This design was run with a modified .lib file in place of the original IHP SG13G2 PDK's. Gate delays, capacitances and power were changed (see the excerpt below), so these are not the results of the original IHP SG13G2. The PDK's .lef, .gds and wire RC files are unchanged.

==> config.mk <==
export PLATFORM = ihp-sg13g2
export DESIGN_NAME = raw_bus_arb
export DESIGN_NICKNAME = d
export VERILOG_FILES = /design/src/rtl/raw_bus_arb.sv
export SDC_FILE = /design/constraint.sdc
export NUM_CORES = 1
export LEC_CHECK = 0
export ABC_AREA = 1
export BUFFER_PORTS_ARGS = -buffer_cell sg13g2_buf_1
export CORE_AREA = 20 20 156 118
export CTS_BUF_LIST = sg13g2_buf_16
export DETAILED_ROUTE_END_ITERATION = 10
export DIE_AREA = 0 0 176 138
export LIB_FILES = /design/modified/sg13g2_stdcell_typ_1p20V_25C.lib
export PLACE_DENSITY_LB_ADDON = 0.2
export SYNTH_ARGS = -nofsm -noshare
export SYNTH_HDL_FRONTEND = slang
export SYNTH_SLANG_ARGS = --single-unit
==> constraint.sdc <==
create_clock -name clk -period 3.8 [get_ports clk]
set_clock_uncertainty 0.2 [all_clocks]
set_input_delay 0.38 -clock clk [delete_from_list [all_inputs] [get_ports clk]]
set_output_delay 0.38 -clock clk [all_outputs]
set_load 0.03 [all_outputs]
==> src/rtl/raw_bus_arb.sv <==
// raw_bus_arb: round-robin arbiter driving the raw bus register pair write port.
// Optional bus locking is compiled in with `define RAW_BUS_ARB_LOCK_EN.
`ifndef DATA_WIDTH
`define DATA_WIDTH 32
`endif
module raw_bus_arb #(
  parameter int N_REQ    = 4,
  parameter int LOCK_MAX = 15
) (
  input  logic                         clk,
  input  logic                         rst_n,
  input  logic [N_REQ-1:0]             i_req,
  input  logic [2*N_REQ-1:0]           i_target,
  input  logic [N_REQ*`DATA_WIDTH-1:0] i_data,
  input  logic [N_REQ-1:0]             i_lock,
  output logic [N_REQ-1:0]             o_gnt,
  output logic                         o_raw_bus_0_en,
  output logic                         o_raw_bus_1_en,
  output logic [`DATA_WIDTH-1:0]       o_data,
  output logic                         o_busy,
  output logic                         o_lock_timeout
);
  localparam int DW = `DATA_WIDTH;
  localparam int IW = $clog2(N_REQ);
  typedef enum logic [1:0] {IDLE, GRANT, LOCKED} state_t;
  state_t          r_state, w_state_nxt;
  logic [IW-1:0]   r_last, w_win, w_sel;
  logic [N_REQ-1:0] w_elig, w_gnt_nxt;
  logic            w_found, w_grant, w_to;
  logic [1:0]      w_tgt;
  logic [DW-1:0]   w_dat;
  int              w_j;
`ifdef RAW_BUS_ARB_LOCK_EN
  logic [IW-1:0]   r_owner;
  logic [7:0]      r_cnt, w_cnt_nxt;
  logic            w_own_req, w_own_lock, w_own_tgt;
  assign w_own_req  = i_req[r_owner];
  assign w_own_lock = i_lock[r_owner];
  assign w_own_tgt  = |i_target[{r_owner, 1'b0} +: 2];
`else
  logic            w_unused_lock;
  assign w_unused_lock = ^i_lock;
`endif
  // A requester granted last cycle is masked so each grant is one transfer.
  always_comb begin
    for (int k = 0; k < N_REQ; k++)
      w_elig[k] = i_req[k] & (|i_target[2*k +: 2]) & ~o_gnt[k];
  end
  always_comb begin
    w_found = 1'b0;
    w_win   = '0;
    w_j     = 0;
    for (int i = 0; i < N_REQ; i++) begin
      w_j = int'(r_last) + 1 + i;
      w_j = (w_j >= N_REQ) ? w_j - N_REQ : w_j;
      if (!w_found && w_elig[IW'(w_j)]) begin
        w_found = 1'b1;
        w_win   = IW'(w_j);
      end
    end
  end
  always_comb begin
    w_tgt = '0;
    w_dat = '0;
    for (int k = 0; k < N_REQ; k++)
      if (IW'(k) == w_sel) begin
        w_tgt = i_target[2*k +: 2];
        w_dat = i_data[k*DW +: DW];
      end
  end
  always_ff @(posedge clk or negedge rst_n)
    if (!rst_n) r_state <= IDLE;
    else        r_state <= w_state_nxt;
  always_comb begin
    w_state_nxt = w_found ? GRANT : IDLE;
`ifdef RAW_BUS_ARB_LOCK_EN
    if (r_state == LOCKED)
      w_state_nxt = (!w_own_req || !w_own_lock || r_cnt == 8'(LOCK_MAX)) ? IDLE : LOCKED;
    else if (w_found && i_lock[w_win])
      w_state_nxt = LOCKED;
`endif
  end
  always_comb begin
    w_grant = w_found;
    w_sel   = w_win;
    w_to    = 1'b0;
`ifdef RAW_BUS_ARB_LOCK_EN
    w_cnt_nxt = (w_state_nxt == LOCKED) ? 8'd1 : 8'd0;
    if (r_state == LOCKED) begin
      w_sel     = r_owner;
      w_grant   = (w_state_nxt == LOCKED) && w_own_tgt;
      w_to      = w_own_req && w_own_lock && r_cnt == 8'(LOCK_MAX);
      w_cnt_nxt = w_grant ? r_cnt + 8'd1 : r_cnt;
    end
`endif
    w_gnt_nxt = w_grant ? (N_REQ'(1) << w_sel) : '0;
  end
  always_ff @(posedge clk or negedge rst_n)
    if (!rst_n) begin
      o_gnt          <= '0;
      o_raw_bus_0_en <= 1'b0;
      o_raw_bus_1_en <= 1'b0;
      o_data         <= '0;
      o_busy         <= 1'b0;
      o_lock_timeout <= 1'b0;
      r_last         <= IW'(N_REQ - 1);
    end else begin
      o_gnt          <= w_gnt_nxt;
      o_raw_bus_0_en <= w_grant & w_tgt[0];
      o_raw_bus_1_en <= w_grant & w_tgt[1];
      o_data         <= w_grant ? w_dat : o_data;
      o_busy         <= w_grant | (w_state_nxt == LOCKED);
      o_lock_timeout <= w_to;
      r_last         <= w_grant ? w_sel : r_last;
    end
`ifdef RAW_BUS_ARB_LOCK_EN
  always_ff @(posedge clk or negedge rst_n)
    if (!rst_n) begin
      r_owner <= '0;
      r_cnt   <= '0;
    end else begin
      r_owner <= (r_state == LOCKED) ? r_owner : w_win;
      r_cnt   <= w_cnt_nxt;
    end
`endif
endmodule

==> ihp-sg13g2_excerpts/config.mk <==
# Some lines of ihp-sg13g2/config.mk
# A value set with ?= is a default, which the design's own settings replace.
export DONT_USE_CELLS += \
sg13g2_lgcp_1 \
sg13g2_sighold \
sg13g2_slgcp_1 \
sg13g2_dfrbp_2
export MIN_ROUTING_LAYER    ?= Metal2
export MAX_ROUTING_LAYER    ?= Metal5
==> ihp-sg13g2_excerpts/tech.lef <==
# Some lines of ihp-sg13g2/lef/sg13g2_tech.lef
LAYER Metal2
  TYPE ROUTING ;
  DIRECTION VERTICAL ;
  PITCH 0.48 ;
  WIDTH 0.20 ;
END Metal2
LAYER Metal3
  TYPE ROUTING ;
  DIRECTION HORIZONTAL ;
  PITCH 0.42 ;
  WIDTH 0.20 ;
END Metal3
LAYER Metal4
  TYPE ROUTING ;
  DIRECTION VERTICAL ;
  PITCH 0.48 ;
  WIDTH 0.20 ;
END Metal4
LAYER Metal5
  TYPE ROUTING ;
  DIRECTION HORIZONTAL ;
  PITCH 0.42 ;
  WIDTH 0.20 ;
END Metal5
# Some lines of ihp-sg13g2/lef/sg13g2_stdcell.lef
SITE CoreSite
  CLASS CORE ;
  SIZE 0.48 BY 3.78 ;
END CoreSite
==> ihp-sg13g2_excerpts/setRC.tcl <==
# Some lines of ihp-sg13g2/setRC.tcl
# kohm/um and pF/um, for estimates until the routed wires are extracted.
set_layer_rc -layer Metal2 -resistance 2.53519E-03 -capacitance 1.69121E-04
set_layer_rc -layer Metal3 -resistance 1.54329E-03 -capacitance 1.82832E-04
set_layer_rc -layer Metal4 -resistance 6.31424E-04 -capacitance 1.66454E-04
set_layer_rc -layer Metal5 -resistance 6.84051E-04 -capacitance 8.57431E-05
set_wire_rc -signal -resistance 2.07259E-03 -capacitance 1.73072E-04
set_wire_rc -clock -resistance 2.48603E-03 -capacitance 1.44812E-04
==> ihp-sg13g2_excerpts/modified/cells.lib <==
/* Modified .lib (not the original IHP SG13G2 values) */
/* An excerpt, not the whole library; the values are the modified ones that the flow read. Cells:
   for some kinds of gate, the type with the most total area after synthesis of the first run. It
   also covers part of the worst setup path after layout of the first run. Delay tables are given
   for some arcs of that path, cut to the rows and columns near its slews and loads. Further tables
   are examples, with their first few index points only. Other cells, attributes and tables are
   omitted. */
/* /design/modified/sg13g2_stdcell_typ_1p20V_25C.lib (modified) */
library (sg13g2_stdcell_typ_1p20V_25C) {
  delay_model : table_lookup;
  capacitive_load_unit (1,pf);
  leakage_power_unit : "1pW";
  time_unit : "1ns";
  voltage_unit : "1V";
  nom_voltage : 1.2;
  power_lut_template (POWER_7x7ds1) {
    variable_1 : input_transition_time;
    variable_2 : total_output_net_capacitance;
  }
  lu_table_template (TIMING_DELAY_7x7ds1) {
    variable_1 : input_net_transition;
    variable_2 : total_output_net_capacitance;
  }
  power_lut_template (passive_POWER_7x1ds1) {
    variable_1 : input_transition_time;
  }
  cell (sg13g2_buf_1) {
    area : 7.2576;
    pin (X) {
      direction : "output";
      function : "A";
      timing () {
        related_pin : "A";
        timing_sense : positive_unate;
        timing_type : combinational;
        cell_rise (TIMING_DELAY_7x7ds1) {
          index_1 ("0.0966, 0.174");
          index_2 ("0.039, 0.0648, 0.108");
          values ( \
            "0.244951, 0.336156, 0.48898", \
            "0.272216, 0.363574, 0.516194" \
          );
        }
        cell_fall (TIMING_DELAY_7x7ds1) {
          index_1 ("0.0186, 0.0966");
          index_2 ("0.039, 0.0648, 0.108");
          values ( \
            "0.181323, 0.254213, 0.376105", \
            "0.224898, 0.297847, 0.419754" \
          );
        }
      }
    }
    pin (A) {
      direction : "input";
      capacitance : 0.00282924;
    }
  }
  cell (sg13g2_buf_4) {
    area : 14.5152;
    cell_leakage_power : 269.883;
    pin (X) {
      direction : "output";
      function : "A";
    }
    pin (A) {
      direction : "input";
      capacitance : 0.00462769;
    }
  }
  cell (sg13g2_dfrbpq_1) {
    area : 48.9888;
    cell_leakage_power : 408.413;
    pin (Q) {
      direction : "output";
      function : "IQ";
    }
    pin (CLK) {
      direction : "input";
      capacitance : 0.0034621;
      internal_power () {
        rise_power (passive_POWER_7x1ds1) {
          index_1 ("0.0186, 0.0966");
          values ( \
            "0.0175644, 0.0169502" \
          );
        }
      }
    }
    pin (D) {
      direction : "input";
      capacitance : 0.00177452;
    }
    pin (RESET_B) {
      direction : "input";
      capacitance : 0.00635832;
    }
    ff (IQ,IQN) {
      clear : "RESET_B'";
      clocked_on : "CLK";
      next_state : "D";
    }
  }
  cell (sg13g2_dfrbpq_2) {
    area : 50.8032;
    pin (Q) {
      direction : "output";
      function : "IQ";
      timing () {
        related_pin : "CLK";
        timing_sense : non_unate;
        timing_type : rising_edge;
        cell_rise (TIMING_DELAY_7x7ds1) {
          index_1 ("0.0186, 0.0966");
          index_2 ("0.0468, 0.078");
          values ( \
            "0.36126, 0.427034", \
            "0.417945, 0.48367" \
          );
        }
      }
    }
    pin (CLK) {
      direction : "input";
      capacitance : 0.00347382;
    }
    pin (D) {
      direction : "input";
      capacitance : 0.0017791;
    }
    pin (RESET_B) {
      direction : "input";
      capacitance : 0.0064134;
    }
    ff (IQ,IQN) {
      clear : "RESET_B'";
      clocked_on : "CLK";
      next_state : "D";
    }
  }
  cell (sg13g2_inv_1) {
    area : 5.4432;
    cell_leakage_power : 35.9118;
    pin (Y) {
      direction : "output";
      function : "!(A)";
    }
    pin (A) {
      direction : "input";
      capacitance : 0.00384238;
    }
  }
  cell (sg13g2_inv_8) {
    area : 18.144;
    pin (Y) {
      direction : "output";
      function : "!(A)";
      timing () {
        related_pin : "A";
        timing_sense : negative_unate;
        timing_type : combinational;
        cell_fall (TIMING_DELAY_7x7ds1) {
          index_1 ("0.174, 0.3294, 0.6408");
          index_2 ("0.001, 0.1872, 0.312");
          values ( \
            "0.0538204, 0.211046, 0.27321", \
            "0.0670279, 0.281631, 0.361779", \
            "0.0847946, 0.385895, 0.49438" \
          );
        }
      }
    }
    pin (A) {
      direction : "input";
      capacitance : 0.0300839;
    }
  }
  cell (sg13g2_mux2_1) {
    area : 18.144;
    cell_leakage_power : 152.73;
    pin (X) {
      direction : "output";
      function : "(!S*A0)+(S*A1)";
      timing () {
        related_pin : "A0";
        timing_sense : positive_unate;
        timing_type : combinational;
        cell_rise (TIMING_DELAY_7x7ds1) {
          index_1 ("0.0186, 0.0966, 0.174");
          index_2 ("0.001, 0.0234, 0.039");
          values ( \
            "0.0824283, 0.156109, 0.202423", \
            "0.119481, 0.193509, 0.239924", \
            "0.144695, 0.219655, 0.266219" \
          );
        }
      }
    }
    pin (A0) {
      direction : "input";
      capacitance : 0.00305861;
    }
    pin (A1) {
      direction : "input";
      capacitance : 0.00317307;
    }
    pin (S) {
      direction : "input";
      capacitance : 0.00555534;
    }
  }
  cell (sg13g2_nand2_1) {
    area : 7.2576;
    cell_leakage_power : 42.2477;
    pin (Y) {
      direction : "output";
      function : "!(A*B)";
      timing () {
        related_pin : "B";
        timing_sense : negative_unate;
        timing_type : combinational;
        cell_rise (TIMING_DELAY_7x7ds1) {
          index_1 ("0.0966, 0.174");
          index_2 ("0.001, 0.0234");
          values ( \
            "0.0731312, 0.186862", \
            "0.0923131, 0.23534" \
          );
        }
      }
      internal_power () {
        related_pin : "B";
        rise_power (POWER_7x7ds1) {
          index_1 ("0.0186, 0.0966");
          index_2 ("0.001, 0.0234, 0.039");
          values ( \
            "0.00293477, 0.00315674, 0.00311961", \
            "0.00270525, 0.00295194, 0.00295975" \
          );
        }
      }
    }
    pin (A) {
      direction : "input";
      capacitance : 0.00337654;
    }
    pin (B) {
      direction : "input";
      capacitance : 0.0034844;
    }
  }
  cell (sg13g2_nor2_1) {
    area : 7.2576;
    cell_leakage_power : 42.291;
    pin (Y) {
      direction : "output";
      function : "!(A+B)";
      internal_power () {
        related_pin : "B";
        rise_power (POWER_7x7ds1) {
          index_1 ("0.0186, 0.0966");
          index_2 ("0.001, 0.0234, 0.039");
          values ( \
            "0.00337084, 0.00400132, 0.0040051", \
            "0.00324495, 0.00361909, 0.00367269" \
          );
        }
      }
    }
    pin (A) {
      direction : "input";
      capacitance : 0.00331434;
    }
    pin (B) {
      direction : "input";
      capacitance : 0.00318178;
    }
  }
  cell (sg13g2_nor2_2) {
    area : 10.8864;
    pin (Y) {
      direction : "output";
      function : "!(A+B)";
      timing () {
        related_pin : "B";
        timing_sense : negative_unate;
        timing_type : combinational;
        cell_fall (TIMING_DELAY_7x7ds1) {
          index_1 ("0.0966, 0.174, 0.3294");
          index_2 ("0.001, 0.0234");
          values ( \
            "0.0494506, 0.111424", \
            "0.0621847, 0.144466", \
            "0.0775398, 0.192453" \
          );
        }
      }
    }
    pin (A) {
      direction : "input";
      capacitance : 0.00632562;
    }
    pin (B) {
      direction : "input";
      capacitance : 0.00610871;
    }
  }
  cell (sg13g2_o21ai_1) {
    area : 9.072;
    cell_leakage_power : 73.4512;
    pin (Y) {
      direction : "output";
      function : "!((A1+A2)*B1)";
      timing () {
        related_pin : "A1";
        timing_sense : negative_unate;
        timing_type : combinational;
        cell_rise (TIMING_DELAY_7x7ds1) {
          index_1 ("0.0186, 0.0966, 0.174");
          index_2 ("0.001, 0.0234, 0.039");
          values ( \
            "0.125662, 0.420419, 0.62225", \
            "0.179255, 0.48134, 0.683703", \
            "0.214102, 0.533478, 0.736582" \
          );
        }
      }
    }
    pin (A1) {
      direction : "input";
      capacitance : 0.00357384;
    }
    pin (A2) {
      direction : "input";
      capacitance : 0.00354104;
    }
    pin (B1) {
      direction : "input";
      capacitance : 0.00340221;
    }
  }
  cell (sg13g2_tielo) {
    area : 7.2576;
    cell_leakage_power : 53.7986;
    pin (L_LO) {
      direction : "output";
      function : "0";
    }
  }
  cell (sg13g2_xnor2_1) {
    area : 14.5152;
    cell_leakage_power : 114.913;
    pin (Y) {
      direction : "output";
      function : "!(A^B)";
      timing () {
        related_pin : "A";
        timing_sense : non_unate;
        timing_type : combinational;
        cell_rise (TIMING_DELAY_7x7ds1) {
          index_1 ("0.0186, 0.0966, 0.174");
          index_2 ("0.001, 0.0234, 0.039");
          values ( \
            "0.0685391, 0.234883, 0.348197", \
            "0.103242, 0.275415, 0.389188", \
            "0.124799, 0.310422, 0.425178" \
          );
        }
      }
    }
    pin (A) {
      direction : "input";
      capacitance : 0.00624019;
    }
    pin (B) {
      direction : "input";
      capacitance : 0.00564802;
    }
  }
}
The following results are with the modified .lib, not the original.
# The excerpt's cells in the synthesized netlist of the first run
# synth_cell_usage
cell	n	total_area_um2
dfrbpq_1	41	2008.5
nor2_1	133	965.3
nand2_1	74	537.1
inv_1	69	375.6
nor2_2	14	152.4
buf_4	7	101.6
buf_1	7	50.8
inv_8	2	36.3
mux2_1	1	18.1
xnor2_1	1	14.5
o21ai_1	1	9.1
tielo	1	7.3
other types (14)	196	2010.4
total	547	6286.9

# Worst setup path after layout of the first run, arc by arc
# Extracted parasitics: loads include the wires, and delays are computed at the effective capacitance, not at the whole load.
# layout_launch
kind	reg-to-reg
launch_clk_at_ns	0.2274
# layout_path_arcs
cell	pins	edges	input_wire_delay_ns	input_slew_ns	load_pF	cell_delay_ns	t_out_ns
dfrbpq_2	CLK -> Q	rise -> rise	0.0000	0.0306	0.0747	0.4282	0.6555
inv_8	A -> Y	rise -> fall	0.0012	0.2380	0.0179	0.0757	0.7324
buf_1	A -> X	fall -> fall	0.0001	0.0584	0.0459	0.2225	0.9550
nor3_2	A -> Y	fall -> rise	0.0005	0.1862	0.0084	0.1868	1.1424
nor2_2	B -> Y	rise -> fall	0.0001	0.1266	0.0115	0.0870	1.2295
nor2_1	B -> Y	fall -> rise	0.0000	0.0603	0.0158	0.1783	1.4079
nor2_1	B -> Y	rise -> fall	0.0002	0.1960	0.0044	0.0926	1.5006
nand2_1	A -> Y	fall -> rise	0.0000	0.0648	0.0097	0.0912	1.5918
nand3_1	B -> Y	rise -> fall	0.0001	0.0864	0.0098	0.1845	1.7764
nand2_2	A -> Y	fall -> rise	0.0001	0.1648	0.0490	0.2270	2.0035
nand2_2	A -> Y	rise -> fall	0.0006	0.1793	0.0647	0.3481	2.3522
inv_8	A -> Y	fall -> rise	0.0006	0.3001	0.0467	0.1132	2.4660
buf_1	A -> X	rise -> rise	0.0006	0.0980	0.0670	0.3436	2.8103
nand2_2	A -> Y	rise -> fall	0.0012	0.3512	0.0044	0.1290	2.9406
nand2_1	B -> Y	fall -> rise	0.0000	0.1014	0.0052	0.0959	3.0365
nor2b_1	A -> Y	rise -> fall	0.0000	0.0687	0.0057	0.0637	3.1003
nor2_1	B -> Y	fall -> rise	0.0000	0.0427	0.0035	0.0742	3.1745
# layout_capture
arrival_ns	3.1745
t_required_ns	3.6392
slack_ns	0.4646

The following results are with the modified .lib, not the original.
==> results.tsv, run 1 <==
metric	value	unit
status	complete, no violations	
syn_nets	693	
finalCriticalPeriod	3.34	ns
syn_avg_cell_area	11.5	µm²
slew_headroom	81.2	%
grt_setup_unrepaired	false	
reg2reg_from	r_last[0]	
place.gp.congestion	0.630	
drv_fanout	0	
endpoint_kind	flip-flop	
dp_hpwl	15.0	mm
diodes	0	
rows	25	
yosysSeqAreaShare	31.9	%
ctsRootBufferMaster	buf_16	
cts_tree	done	
grt_pass1_wl	26.5	mm
required	3.64	ns
clkSlewWorstSetupHoldPaths	0.03	ns
wirelength_metal2	8.21	mm
ff_latch_area	2010	µm²
crit_fanout	8	
post-cts-setup-buffers	0	
nWellTaps	0	
r2r-end	o_data[19]	
gr-total-overflow	0	
synth_top_area_cell	dfrbpq_1	
routed-wl-metal4	234	µm
synth_top_cell_area_share	31.9	%
multi_input_area	3450	µm²
max-cap-violations	0	
postCtsHoldBufs	0	
drtIter0Drc	150	
ys.flop_type	dfrbpq_1	
hold-path-cell-count	2	
wl_metal3	8.95	mm
post_cts_resize_count	0	
firstDrtPassIters	5	
min_period_over_period	87.8	%
fin_nets	903	
worst_pin_slew	0.471	ns
fin_tns_setup	0	ns
post-route-drc-count	0	
critPathKind	flip-flop to flip-flop	
vias	3798	
synth_area	6290	µm²
chipWidth	176	µm
totalWireLength	17.4	mm
clk_path_buf_depth	2	
synth_cells	547	
worst-endpoint-arrival	3.17	ns
yosys_warnings	1	
cts_inserted_buffers	9	
drive_above_1_share	8.40	%
timing.fmax	0.300	GHz
r2r_slack	0.46	ns
chipHeight	138	µm
synth_cell_types	26	
finalSetupViolCount	0	
clock_latency	0.23	ns
grt_pass1_vias	3997	
synth_most_common_cell	nor2_1	
die-area	24300	µm²
synthToLayoutAreaGrowth	27.2	%
io_buffers	180	
hp-class	flip-flop to flip-flop	
cp-start-kind	flip-flop	
start_util	49.0	%
nFillCells	788	
cts.sinks	41	
timing_hold_violations_final	0	
drv_slew	0	
coreArea	12800	µm²
synthTopCellsByCount	133 x nor2_1, 74 x nand2_1, 71 x nor3_1, 70 x nor2b_1, 69 x inv_1	
min_to	o_data[22]	
antenna_found_initial	0	
synth_seq_cells	41	
num_io_pins	186	
reg2reg_depth	16	
viasPerCell	4.98	
yosys-top-cells-area	dfrbpq_1 32%, nor2_1 15%, nor3_1 10%	
routedWlPerCell	22.8	µm
postRouteAntennaNets	0	
grt_max_degree	9	
hp-start	o_data[22]	
cts_htree_levels	3	
gr-usage-all-layers	9.55	%
[cells in the final DEF (no fill, tap or decap), types with 9 or more instances in the layout]
master | Yosys | final
buf_1 | 7 | 223
nor2_1 | 133 | 133
inv_1 | 69 | 76
nand2_1 | 74 | 74
nor3_1 | 71 | 71
nor2b_1 | 70 | 70
dfrbpq_1 | 41 | 40
nand2_2 | 20 | 20
nor2_2 | 14 | 14
buf_16 | 2 | 9
[area by class of cell]
type | instances | area share, %
Multi-Input combinational cell | 404 | 43.1
Sequential cell | 41 | 25.1
Clock inverter | 7 | 0.477
Timing Repair Buffer | 224 | 20.4
Tie cell | 1 | 0.0908
Clock buffer | 9 | 5.11
Inverter | 76 | 5.70
[worst max path at each step]
stage / from / to
5_1_grt: r_last[0] / o_data[15]
2_1_floorplan: o_gnt[0] / o_data[0]
3_5_place_dp: r_last[0] / o_data[15]
3_3_place_gp: r_last[0] / o_data[9]
4_1_cts: r_last[0] / o_data[19]
6_report: r_last[0] / o_data[19]
[per-layer routing]
layer	part of all wire [%]	global-route usage, %
Metal5	0.069	0
Metal4	1.3	0.0926
Metal3	51	17.6
Metal2	47	20.8
[stage by stage]
| step | hold WS, ns | instance area (µm²) | cells | worst slack, ns | util, % |
|---|---|---|---|---|---|
| CTS | 0.271 | 7990 | 762 | 0.315 | 62.3 |
| finish | 0.267 | 7990 | 762 | 0.465 | 62.3 |
| floorplan | 0.326 | 6290 | 547 | 1.38 | - |
| global placement | 0.252 | 7550 | 746 | 0.466 | 58.8 |
| detailed placement | 0.256 | 7550 | 746 | 0.362 | 58.8 |
| global route | 0.300 | 7990 | 762 | 0.161 | 62.3 |
[cell families after synthesis]
family | after synthesis | synth area share, %
AND/OR/NAND/NOR | 401 | 54.2
buffers and inverters | 101 | 13.1
flip-flops | 41 | 31.9
AO/OA/AOI/OAI | 1 | 0.144
XOR/XNOR | 1 | 0.231
multiplexers | 1 | 0.289
other | 1 | 0.115
[registers in the layout, summed over array words and instances, names as in the netlist]
register,cells
r_last,2
o_raw_bus_0_en,1
o_gnt,4
o_data,32
o_busy,1
o_raw_bus_1_en,1
[worst max-delay path, cell delays in order (launching register included)]
cell      delay (ns)
dfrbpq_2        0.43
inv_8           0.08
buf_1           0.22
nor3_2          0.19
nor2_2          0.09
nor2_1          0.18
nor2_1          0.09
nand2_1         0.09
nand3_1         0.18
nand2_2         0.23
nand2_2         0.35
inv_8           0.11
buf_1           0.34
nand2_2         0.13
nand2_1         0.10
nor2b_1         0.06
nor2_1          0.07
Power of run 1 is left out: the tool's default activity adds up to more than one toggle a clock period on the data nets, which glitch-free logic cannot reach.
==> run 2, diff against run 1 <==
--- a/config.mk
+++ b/config.mk
@@ -7,10 +7,10 @@
 export LEC_CHECK = 0
 export ABC_AREA = 1
 export BUFFER_PORTS_ARGS = -buffer_cell sg13g2_buf_1
-export CORE_AREA = 20 20 156 118
+export CORE_AREA = 20 20 134 137
 export CTS_BUF_LIST = sg13g2_buf_16
 export DETAILED_ROUTE_END_ITERATION = 10
-export DIE_AREA = 0 0 176 138
+export DIE_AREA = 0 0 154 157
 export LIB_FILES = /design/modified/sg13g2_stdcell_typ_1p20V_25C.lib
 export PLACE_DENSITY_LB_ADDON = 0.2
 export SYNTH_ARGS = -nofsm -noshare
The following results are with the modified .lib, not the original.
==> results.tsv, run 2 (same netlist as run 1, synthesis figures left out) <==
metric	value	unit
status	complete, no violations	
clk_path_buf_depth	2	
viasPerCell	5.10	
worst-endpoint-arrival	3.16	ns
cts.sinks	41	
nWellTaps	0	
routedWlPerCell	22.8	µm
grt_max_degree	9	
crit_start	r_last[0]	
io_buffers	180	
layout_common_cells	220 x buf_1, 133 x nor2_1, 76 x inv_1	
grt_pass1_wl	25.9	mm
pre_cts_ws	0.507	ns
postCtsHoldBufs	0	
postRouteAntennaNets	0	
critPathKind	flip-flop to flip-flop	
drtIter0Drc	213	
finalCriticalPeriod	3.32	ns
reg2reg_depth	15	
gr-total-overflow	0	
drive_above_1_share	8.54	%
ctsRootBufferMaster	buf_16	
num_io_pins	186	
die-area	24200	µm²
slew_headroom	81.4	%
cp-start-kind	flip-flop	
r2r_slack	0.48	ns
synthToLayoutAreaGrowth	27.2	%
chipHeight	157	µm
reg2reg_from	r_last[0]	
grt_pass1_vias	3934	
post-cts-setup-buffers	0	
dp_hpwl	14.8	mm
fin_nets	902	
layout_setup_ws	0.476	ns
clkSlewWorstSetupHoldPaths	0.03	ns
worst_pin_slew	0.466	ns
largest_register_ffs	32	
antenna_found_initial	0	
hp-start	o_data[25]	
required	3.63	ns
reg.largest.list	o_data (32), o_gnt (4), r_last (2)	
max-cap-violations	0	
timing_hold_violations_final	0	
finalSetupViolCount	0	
rows	30	
diodes	0	
endpoint_kind	flip-flop	
hold-path-cell-count	2	
min_period_over_period	87.5	%
cts_tree	done	
cts_htree_levels	3	
final_common_cell	buf_1	
drv_fanout	0	
firstDrtPassIters	4	
post_cts_resize_count	0	
fin_tns_setup	0	ns
vias	3883	
gr-usage-all-layers	9.60	%
place.gp.congestion	0.600	
cts_inserted_buffers	9	
largest-register	o_data	
hp-class	flip-flop to flip-flop	
coreArea	12900	µm²
clock_latency	0.23	ns
drv_slew	0	
totalWireLength	17.4	mm
start_util	48.7	%
timing.fmax	0.301	GHz
post-route-drc-count	0	
grt_setup_unrepaired	false	
chipWidth	154	µm
crit_fanout	8	
run 2: metal layers:
| metal | wire length (µm) | vias to the layer above | part of all wire [%] | GRT usage, % |
|---|---|---|---|---|
| Metal3 | 7920 | 132 | 46 | 15.7 |
| Metal4 | 904 | 0 | 5.2 | 0.545 |
| Metal5 | 0 | - | 0 | 0 |
| Metal1 | - | 2099 | - | - |
| Metal2 | 8540 | 1652 | 49 | 23.2 |
run 2: layout make-up:
cell class              count  area (µm²)
fillers                   756        4910
multi-input cells         404        3450
flip-flops and latches     41        2010
repair buffers            223        1630
inverters                  76         455
clock buffers               9         408
clock inverters             7        38.1
tie cells                   1        7.26
run 2: metrics by stage:
step / utilization [%] / cell area [µm²] / instances / hold WS [ns]
2_1_floorplan: - / 6290 / 547 / 0.326
3_3_place_gp: 58.5 / 7550 / 745 / 0.253
3_5_place_dp: 58.5 / 7550 / 745 / 0.254
4_1_cts: 62.0 / 7990 / 761 / 0.277
5_1_grt: 62.0 / 7990 / 761 / 0.282
6_report: 62.0 / 7990 / 761 / 0.269
run 2: worst paths after layout:
| check | to |
|---|---|
| worst min register to register | o_data[25] |
| worst max-delay path | o_raw_bus_0_en |
| max in group asynchronous | o_data[13] |
| worst min-delay path | o_data[25] |
| min in group asynchronous | o_data[12] |
| worst max register to register | o_raw_bus_0_en |
run 2: worst max-delay path, cell delays in order (launching register included):
cell	delay, ns
dfrbpq_1	0.56
inv_8	0.11
buf_1	0.19
nor3_1	0.17
nor3_1	0.09
nor2_1	0.18
nand2_1	0.16
nor2b_1	0.14
nor2b_2	0.22
nand2_2	0.35
inv_4	0.12
buf_1	0.23
nand2_1	0.15
nand2_1	0.11
nor2_1	0.07
nor2_1	0.07
Power of run 2 is left out for the same reason.
